$ cat config.mk
export PLATFORM = asap7
export DESIGN_NAME = vedic_mul_seq_ctrl
export DESIGN_NICKNAME = d
export VERILOG_FILES = /design/src/rtl/vedic_mul_pkg.sv /design/src/rtl/multiply4x4.sv /design/src/rtl/vedic_mul_seq_ctrl.sv
export SDC_FILE = /design/constraint.sdc
export NUM_CORES = 1
export LEC_CHECK = 0
export BUFFER_PORTS_ARGS = -buffer_cell BUFx2_ASAP7_75t_R
export CAP_MARGIN = 5
export CELL_PAD_IN_SITES_DETAIL_PLACEMENT = 1
export CELL_PAD_IN_SITES_GLOBAL_PLACEMENT = 2
export CORE_ASPECT_RATIO = 0.5
export CORE_UTILIZATION = 40
export CORNER = WC
export CTS_CLUSTER_SIZE = 20
export DETAILED_ROUTE_END_ITERATION = 16
export PLACE_DENSITY = 0.84
export SYNTH_ARGS = -nofsm -noshare
export SYNTH_HDL_FRONTEND = slang
export SYNTH_SLANG_ARGS = --single-unit
$ cat constraint.sdc
# times in ps, capacitances in fF
create_clock -name clk -period 1534 [get_ports clk]
set_clock_uncertainty 10 [all_clocks]
set_input_delay 76.7 -clock clk [delete_from_list [all_inputs] [get_ports clk]]
set_output_delay 76.7 -clock clk [all_outputs]
set_load 2 [all_outputs]
$ cat src/rtl/vedic_mul_pkg.sv
// rtl/vedic_mul_pkg.sv - shared state encoding, digit constants and index-width helpers for the vedic_mul sequencer
package vedic_mul_pkg;

  typedef enum logic [1:0] {
    IDLE = 2'd0,
    CALC = 2'd1,
    DONE = 2'd2
  } state_t;

  localparam int DIGIT_W = 4;
  localparam int PP_W    = 8;

  // Ceiling log2 for elaboration-time sizing.
  function automatic int clog2(input int n);
    int r;
    int v;
    r = 0;
    v = 1;
    while (v < n) begin
      v = v * 2;
      r = r + 1;
    end
    return r;
  endfunction

  // Digit counter width; a single-digit operand still needs one bit.
  function automatic int idx_w(input int n);
    return (clog2(n) < 1) ? 1 : clog2(n);
  endfunction

endpackage

$ cat src/rtl/multiply4x4.sv
// rtl/multiply4x4.sv - combinational 4x4 unsigned Vedic multiplier core built from four 2x2 blocks
module multiply4x4
  import vedic_mul_pkg::*;
(
  input  logic [DIGIT_W-1:0] x,
  input  logic [DIGIT_W-1:0] y,
  output logic [PP_W-1:0]    p
);

  // Urdhva-tiryagbhyam 2x2: vertical and crosswise bit products with half-adders.
  function automatic logic [3:0] mul2(input logic [1:0] u, input logic [1:0] v);
    logic [3:0] r;
    logic       cross_a;
    logic       cross_b;
    logic       carry;
    logic       top;
    r[0]    = u[0] & v[0];
    cross_a = u[1] & v[0];
    cross_b = u[0] & v[1];
    r[1]    = cross_a ^ cross_b;
    carry   = cross_a & cross_b;
    top     = u[1] & v[1];
    r[2]    = top ^ carry;
    r[3]    = top & carry;
    return r;
  endfunction

  logic [3:0] q_ll;
  logic [3:0] q_hl;
  logic [3:0] q_lh;
  logic [3:0] q_hh;

  // Combine the four 2x2 partial products at their digit weights.
  always_comb begin
    q_ll = mul2(x[1:0], y[1:0]);
    q_hl = mul2(x[3:2], y[1:0]);
    q_lh = mul2(x[1:0], y[3:2]);
    q_hh = mul2(x[3:2], y[3:2]);
    p    = {4'b0000, q_ll}
         + {2'b00, q_hl, 2'b00}
         + {2'b00, q_lh, 2'b00}
         + {q_hh, 4'b0000};
  end

endmodule

$ cat src/rtl/vedic_mul_seq_ctrl.sv
// rtl/vedic_mul_seq_ctrl.sv - digit-serial WIDTHxWIDTH multiplier sequencer around one multiply4x4 core (option: VEDIC_MUL_ZERO_SKIP_EN)
module vedic_mul_seq_ctrl
  import vedic_mul_pkg::*;
#(
  parameter int WIDTH = 8
) (
  input  logic               clk,
  input  logic               rst_n,
  input  logic               in_valid,
  output logic               in_ready,
  input  logic [WIDTH-1:0]   a,
  input  logic [WIDTH-1:0]   b,
  output logic               out_valid,
  input  logic               out_ready,
  output logic [2*WIDTH-1:0] c,
  output logic               busy
);

  localparam int N  = WIDTH / DIGIT_W;
  localparam int IW = idx_w(N);
  localparam int RW = 2 * WIDTH;
  localparam logic [IW-1:0] LAST_IDX = IW'(N - 1);

  state_t state;
  state_t state_nx;

  logic [WIDTH-1:0]   a_q;
  logic [WIDTH-1:0]   b_q;
  logic [RW-1:0]      acc;
  logic [IW-1:0]      i_idx;
  logic [IW-1:0]      j_idx;

  logic [DIGIT_W-1:0] a_dig;
  logic [DIGIT_W-1:0] b_dig;
  logic [PP_W-1:0]    pp;
  logic [RW-1:0]      pp_ext;
  logic [RW-1:0]      pp_shift;
  logic [RW-1:0]      sum;
  logic [IW:0]        dig_pos;

  logic               accept;
  logic               last_pair;
  logic               zero_op;

  multiply4x4 u_core (
    .x (a_dig),
    .y (b_dig),
    .p (pp)
  );

  // Select the current digit pair from the registered operands and form the weighted partial sum.
  always_comb begin
    a_dig    = DIGIT_W'(a_q >> {i_idx, 2'b00});
    b_dig    = DIGIT_W'(b_q >> {j_idx, 2'b00});
    pp_ext   = '0;
    pp_ext[PP_W-1:0] = pp;
    dig_pos  = {1'b0, i_idx} + {1'b0, j_idx};
    pp_shift = pp_ext << {dig_pos, 2'b00};
    sum      = acc + pp_shift;
  end

  // Handshake qualifiers and the optional zero-operand shortcut.
  always_comb begin
    accept    = in_valid && (state == IDLE);
    last_pair = (i_idx == LAST_IDX) && (j_idx == LAST_IDX);
`ifdef VEDIC_MUL_ZERO_SKIP_EN
    zero_op   = (a == '0) || (b == '0);
`else
    zero_op   = 1'b0;
`endif
  end

  // State register.
  always_ff @(posedge clk or negedge rst_n) begin
    if (!rst_n) begin
      state <= IDLE;
    end else begin
      state <= state_nx;
    end
  end

  // Next-state and handshake outputs.
  always_comb begin
    state_nx  = state;
    in_ready  = 1'b0;
    out_valid = 1'b0;
    busy      = 1'b0;
    case (state)
      IDLE: begin
        in_ready = 1'b1;
        if (in_valid) begin
          state_nx = zero_op ? DONE : CALC;
        end
      end
      CALC: begin
        busy = 1'b1;
        if (last_pair) begin
          state_nx = DONE;
        end
      end
      DONE: begin
        busy      = 1'b1;
        out_valid = 1'b1;
        if (out_ready) begin
          state_nx = IDLE;
        end
      end
      default: begin
        state_nx = IDLE;
      end
    endcase
  end

  // Operand capture, digit walk (j fastest) and accumulation; c updates only when a product completes.
  always_ff @(posedge clk or negedge rst_n) begin
    if (!rst_n) begin
      a_q   <= '0;
      b_q   <= '0;
      acc   <= '0;
      i_idx <= '0;
      j_idx <= '0;
      c     <= '0;
    end else if (accept) begin
      a_q   <= a;
      b_q   <= b;
      acc   <= '0;
      i_idx <= '0;
      j_idx <= '0;
      if (zero_op) begin
        c <= '0;
      end
    end else if (state == CALC) begin
      acc <= sum;
      if (j_idx == LAST_IDX) begin
        j_idx <= '0;
        i_idx <= last_pair ? '0 : i_idx + 1'b1;
      end else begin
        j_idx <= j_idx + 1'b1;
      end
      if (last_pair) begin
        c <= sum;
      end
    end
  end

endmodule

==> flow_summary_export.csv, run 1 <==
group,metric,value,unit
layout,fill_cells,1109,
routing,wl_m3,691,um
floorplan,die-area,227,um^2
routing,vias_per_cell,7.49,
timing,finalSetupTns,0,ps
job,max_cap_violations,0,
layout,drive_above_1_share,0.339,
timing,whs,0.114,ps
yosys,ys_types,41,
grt,track_usage,0.0793,
timing,rsz0062_at_grt,"false",
timing,slew_violations,0,
timing,tightest_slew,261,ps
yosys,synth_area_per_cell,0.130,um^2
clocking,clk_pin_slew_worst_paths,52,ps
setup_path,r2r-end,"c[15]",
clocking,cts_hold_buf,13,
yosys,yosysSeqAreaShare,0.294,
floorplan,io_pins,39,
clocking,post_cts_resized,0,
floorplan,initial_core_util,0.412,
routing,ant_nets,0,
yosys,synthArstFlopShare,1.00,
layout,antenna_cells,0,
clocking,cts_max_path_buffers,2,
routing,first_pass_iters,4,
setup_path,cp_data_arrival_time,1391,ps
floorplan,fp-row-count,33,
yosys,yosysWarnings,1,
clocking,clk_latency,91,ps
timing,finalHoldViolations,0,
routing,drtIter0Drc,136,
timing,fin_crit_sh,0.872,
timing,finalSetupViolCount,0,
placed_design,dp.cells,648,
clocking,numClockSinks,52,
setup_path,cp.required,1588,ps
timing,slew_headroom,0.185,
grt,grt_pass1_vias,4656,
routing,wl,1440,um
routing,vias,5039,
placed_design,gp_congestion,0.594,
placed_design,portBuffers,38,
grt,overflow,0,
worst_hold_path,hold_path.class,"in -> async",
setup_path,rr_worst_depth,20,
layout,instances_no_fill,673,
setup_path,cp-start-kind,"flop",
floorplan,die-height,11.2,um
layout,syn_to_final_growth,10.1,%
yosys,ys.flop_type,"DFFASRHQNx1",
yosys,syn_area,67.0,um^2
yosys,ys_seq_elements,52,
setup_path,reg2reg_setup_slack,196,ps
setup_path,crit_path_end_kind,"flop",
timing,fmax,747,MHz
clocking,cts_buffers,5,
routing,routedWlPerCell,2.15,um
timing,fin_crit,1338,ps
layout,layout_commonest_cell,"BUFx2",
setup_path,r2r_start,"i_idx",
layout,layout.nets,634,
clocking,htreeDepth,2,
clocking,cts_setup_buffers,0,
floorplan,core_area,163,um^2
grt,grt_pass1_wl,2310,um
setup_path,criticalPathCategory,"reg -> reg",
routing,drc_errors,0,
floorplan,die_w,20.3,um
clocking,cts_root_buf,"BUFx4",
routing,wl_m4,106,um
layout,layout_common_cells,"BUFx2, AO21x1, DFFASRHQNx1, TIEHIx1, AND2x2",
run_status,status,"completed",
routing,highest_layer,"M5",
placed_design,dp_hpwl,1150,um
clocking,cts_tree,"done",
routing,wl_m2,625,um
grt,grt_max_degree,35,
setup_path,path_max_fanout,17,
yosys,syn_inst,514,
==> per-stage QoR <==
| stage | instance area, um^2 | setup slack (ps) | util |
|---|---|---|---|
| after floorplan | 69.3 | 380 | - |
| after global placement | 71.8 | 230 | 0.441 |
| after detailed placement | 71.8 | 205 | 0.441 |
| after CTS | 73.5 | 198 | 0.452 |
| after global routing | 73.8 | 140 | 0.454 |
| final | 73.8 | 196 | 0.454 |
==> cell families (layout without fill, tap and decap cells) <==
kind of cell / after synthesis / count (layout) / share of synthesized area
buf+inv: 72 / 114 / 0.0700
fa+ha+maj: 12 / 12 / 0.0322
xor+xnor: 18 / 18 / 0.0431
other cells: 1 / 52 / 0.000652
compound gates: 169 / 169 / 0.301
flops: 52 / 52 / 0.294
simple gates: 190 / 190 / 0.259
==> final cells by class <==
type | count | area, um^2 | share of cell area
inverters | 46 | 2.13 | 0.0288
clock inverters | 3 | 0.277 | 0.00375
repair buffers | 60 | 4.37 | 0.0593
multi-input cells | 389 | 42.6 | 0.577
well taps | 66 | 1.92 | 0.0261
flip-flops and latches | 52 | 19.7 | 0.267
tie cells | 52 | 2.27 | 0.0308
clock buffers | 5 | 0.510 | 0.00692
==> worst max-delay path: stages, from the launching register on <==
cell and delay (ps):
DFFASRHQNx1 194, INVx6 57, AOI21x1 67, AO21x1 54
AO21x1 68, NAND2x1 31, XOR2x2 59, AND2x2 36
FAx1 204, OAI21x1 40, AOI22x1 29, FAx1 71
INVx1 36, AO221x1 54, AND2x2 34, AND3x1 30
OR3x1 45, AND4x1 40, OA211x2 76, NAND2x1 29
AND3x2 42
==> cell usage after synthesis, types with 6 or more instances <==
cell,number,area share
INVx1,44,0.029
AND4x1,11,0.017
BUFx2,20,0.022
DFFASRHQNx1,52,0.29
OA211x2,18,0.031
AND3x1,23,0.030
NOR2x1,29,0.038
XOR2x2,6,0.014
NAND2x1,31,0.040
AO211x2,8,0.028
OR4x1,6,0.0091
AO21x1,53,0.069
XNOR2x2,12,0.029
AOI21x1,14,0.024
FAx1,8,0.024
OR2x2,10,0.013
AND2x2,45,0.059
OR3x1,25,0.033
OAI21x1,23,0.040
OA21x2,25,0.038
==> state kept, by name (all words and copies together) (netlist names) <==
register / cells
b_q: 8
i_idx: 1
state: 2
c: 16
j_idx: 1
acc: 16
a_q: 8
==> per-layer routing <==
metal / vias up / track usage
M1: 1920 / -
M2: 2891 / 0.195
M3: 196 / 0.157
M4: 32 / 0.0218
M5: 0 / 0.0108
M6: 0 / 0
M7: - / 0
==> worst max-delay path by stage <==
stage | depth (start not counted) | end | startpoint | slack [ps]
floorplan | 20 | c[14] | i_idx | 380
global placement | 20 | c[15] | i_idx | 230
detailed placement | 20 | c[15] | i_idx | 205
CTS | 20 | c[15] | i_idx | 198
global route | 20 | c[15] | i_idx | 140
finish | 20 | c[15] | i_idx | 196
Power of run 1 is not shown: default switching activity piles up to over one toggle a cycle in this logic, so the estimate is an artifact.
==> run 2: changes to the inputs <==
--- a/config.mk
+++ b/config.mk
@@ -14,7 +14,7 @@
 export CORNER = WC
 export CTS_CLUSTER_SIZE = 20
 export DETAILED_ROUTE_END_ITERATION = 16
-export PLACE_DENSITY = 0.84
+export PLACE_DENSITY_LB_ADDON = 0.1
 export SYNTH_ARGS = -nofsm -noshare
 export SYNTH_HDL_FRONTEND = slang
 export SYNTH_SLANG_ARGS = --single-unit
==> run 2 against run 1 <==
Non-clock buffer count unchanged. Setup slack better by 51 ps. Critical path depth unchanged. Global-route usage up 0.36 points. Die area unchanged. Clock-buffer cell count up 1. Critical endpoint unchanged. Sequential share of layout area about the same. Fmax up 4.0%. Highest routed layer unchanged.
==> flow_summary_export.csv, run 2 (same netlist as run 1, synthesis figures left out) <==
group,metric,value,unit
layout,drive_above_1_share,0.338,
routing,vias_per_cell,7.46,
timing,finalSetupTns,0,ps
grt,grt_pass1_wl,2390,um
floorplan,die_w,20.3,um
floorplan,fp-row-count,33,
timing,slew_violations,0,
placed_design,dp_hpwl,1200,um
timing,fin_crit,1287,ps
routing,drtIter0Drc,109,
routing,routedWlPerCell,2.23,um
timing,fin_crit_sh,0.839,
placed_design,dp.cells,649,
clocking,htreeDepth,2,
setup_path,critPathMostFrequentCell,"AO21x1",
grt,grt_max_degree,34,
timing,finalHoldViolations,0,
routing,drc_errors,0,
clocking,cts_root_buf,"BUFx4",
setup_path,critPathLaunch,"i_idx",
worst_hold_path,hp-start,"out_ready",
routing,ant_nets,0,
timing,tightest_slew,241,ps
timing,rsz0062_at_grt,"false",
grt,overflow,0,
floorplan,core_area,163,um^2
timing,fmax,777,MHz
setup_path,crit_chain,"INVx6 -> AOI21x1 -> AO21x1 -> AO21x1 -> NAND2x1 -> XOR2x2 -> AND2x2 -> FAx1 -> FAx1 -> INVx1 -> AND2x2 -> INVx1 -> AO21x1 -> OA211x2 -> OR5x1 -> OR3x1 -> AO21x1 -> OA211x2 -> NAND2x1 -> AND3x2",
setup_path,crit_path_end_kind,"flop",
worst_hold_path,hold_path.class,"in -> reg",
layout,instances_no_fill,672,
grt,track_usage,0.0829,
clocking,cts_hold_buf,5,
setup_path,critPathBufInv,3,
setup_path,criticalPathCategory,"reg -> reg",
layout,layout_common_cells,"BUFx2, AO21x1, DFFASRHQNx1, TIEHIx1, AND2x2",
setup_path,cp.required,1586,ps
routing,wl,1500,um
layout,fill_cells,1075,
floorplan,die-area,227,um^2
routing,first_pass_iters,3,
clocking,clk_pin_slew_worst_paths,45,ps
clocking,cts_buffers,5,
job,max_cap_violations,0,
timing,slew_headroom,0.248,
setup_path,path_max_fanout,17,
floorplan,die-height,11.2,um
placed_design,portBuffers,38,
clocking,numClockSinks,52,
timing,finalSetupViolCount,0,
clocking,cts_tree,"done",
layout,syn_to_final_growth,10.1,%
setup_path,cp_top_family,"compound AO/OA/AOI/OAI gates",
clocking,cts_setup_buffers,0,
setup_path,cp_data_arrival_time,1339,ps
layout,layout.nets,634,
setup_path,cpMaxStageDelayCell,"DFFASRHQNx1",
run_status,status,"completed",
setup_path,max_stage_delay,194,ps
layout,antenna_cells,0,
placed_design,gp_congestion,0.577,
setup_path,r2r_start,"i_idx",
clocking,clk_latency,88,ps
clocking,cts_max_path_buffers,2,
floorplan,io_pins,39,
routing,vias,5012,
floorplan,initial_core_util,0.412,
grt,grt_pass1_vias,4631,
layout,layout_commonest_cell,"BUFx2",
setup_path,cp-start-kind,"flop",
clocking,post_cts_resized,0,
layout,top_regs,"acc x16, c x16",
run 2: final cells by class:
cell class,count,area [um^2],area share
inverters,46,2.13,0.0288
tie cells,52,2.27,0.0308
multi-input cells,389,42.6,0.577
clock inverters,1,0.0875,0.00119
flip-flops and latches,52,19.7,0.267
repair buffers,60,4.37,0.0593
clock buffers,6,0.714,0.00968
well taps,66,1.92,0.0261
run 2: layer usage:
metal  wire (um)  GRT usage  vias up  part of all wire
M1             -          -     1919                 -
M2           682      0.208     2886              0.45
M3           701      0.160      183              0.47
M4            97     0.0235       24             0.065
M5            19     0.0105        0             0.013
M6             0          0        0                 0
M7             0          0        -                 0
run 2: through the flow:
step | util | hold WS, ps | instance area (um^2) | worst slack [ps]
floorplan | - | 38.5 | 69.3 | 380
global placement | 0.442 | 79.3 | 71.8 | 267
detailed placement | 0.442 | 80.2 | 71.8 | 252
CTS | 0.449 | 1.07 | 73.0 | 246
global route | 0.454 | 1.50 | 73.8 | 198
finish | 0.454 | 5.12 | 73.8 | 247
run 2: final timing paths:
path | end | slack, ps | cells past startpoint
min | state[1] | 5 | 3
min in group asynchronous | b_q[2] | 10 | 1
max | c[15] | 247 | 20
max reg2reg | c[15] | 247 | 20
max in group asynchronous | c[14] | 1321 | 2
min reg2reg | c[6] | 81 | 1
run 2: worst register-to-register path, delay by kind of cell (launching register included):
kind,cells,stage delay [ps]
and+or+nand+nor,7,332
buffers and inverters,3,107
AOI/OAI and AO/OA,7,434
DFF,1,194
adders and majority gates,2,133
xor gates and xnor gates,1,51
Power of run 2 is left out for the same reason.
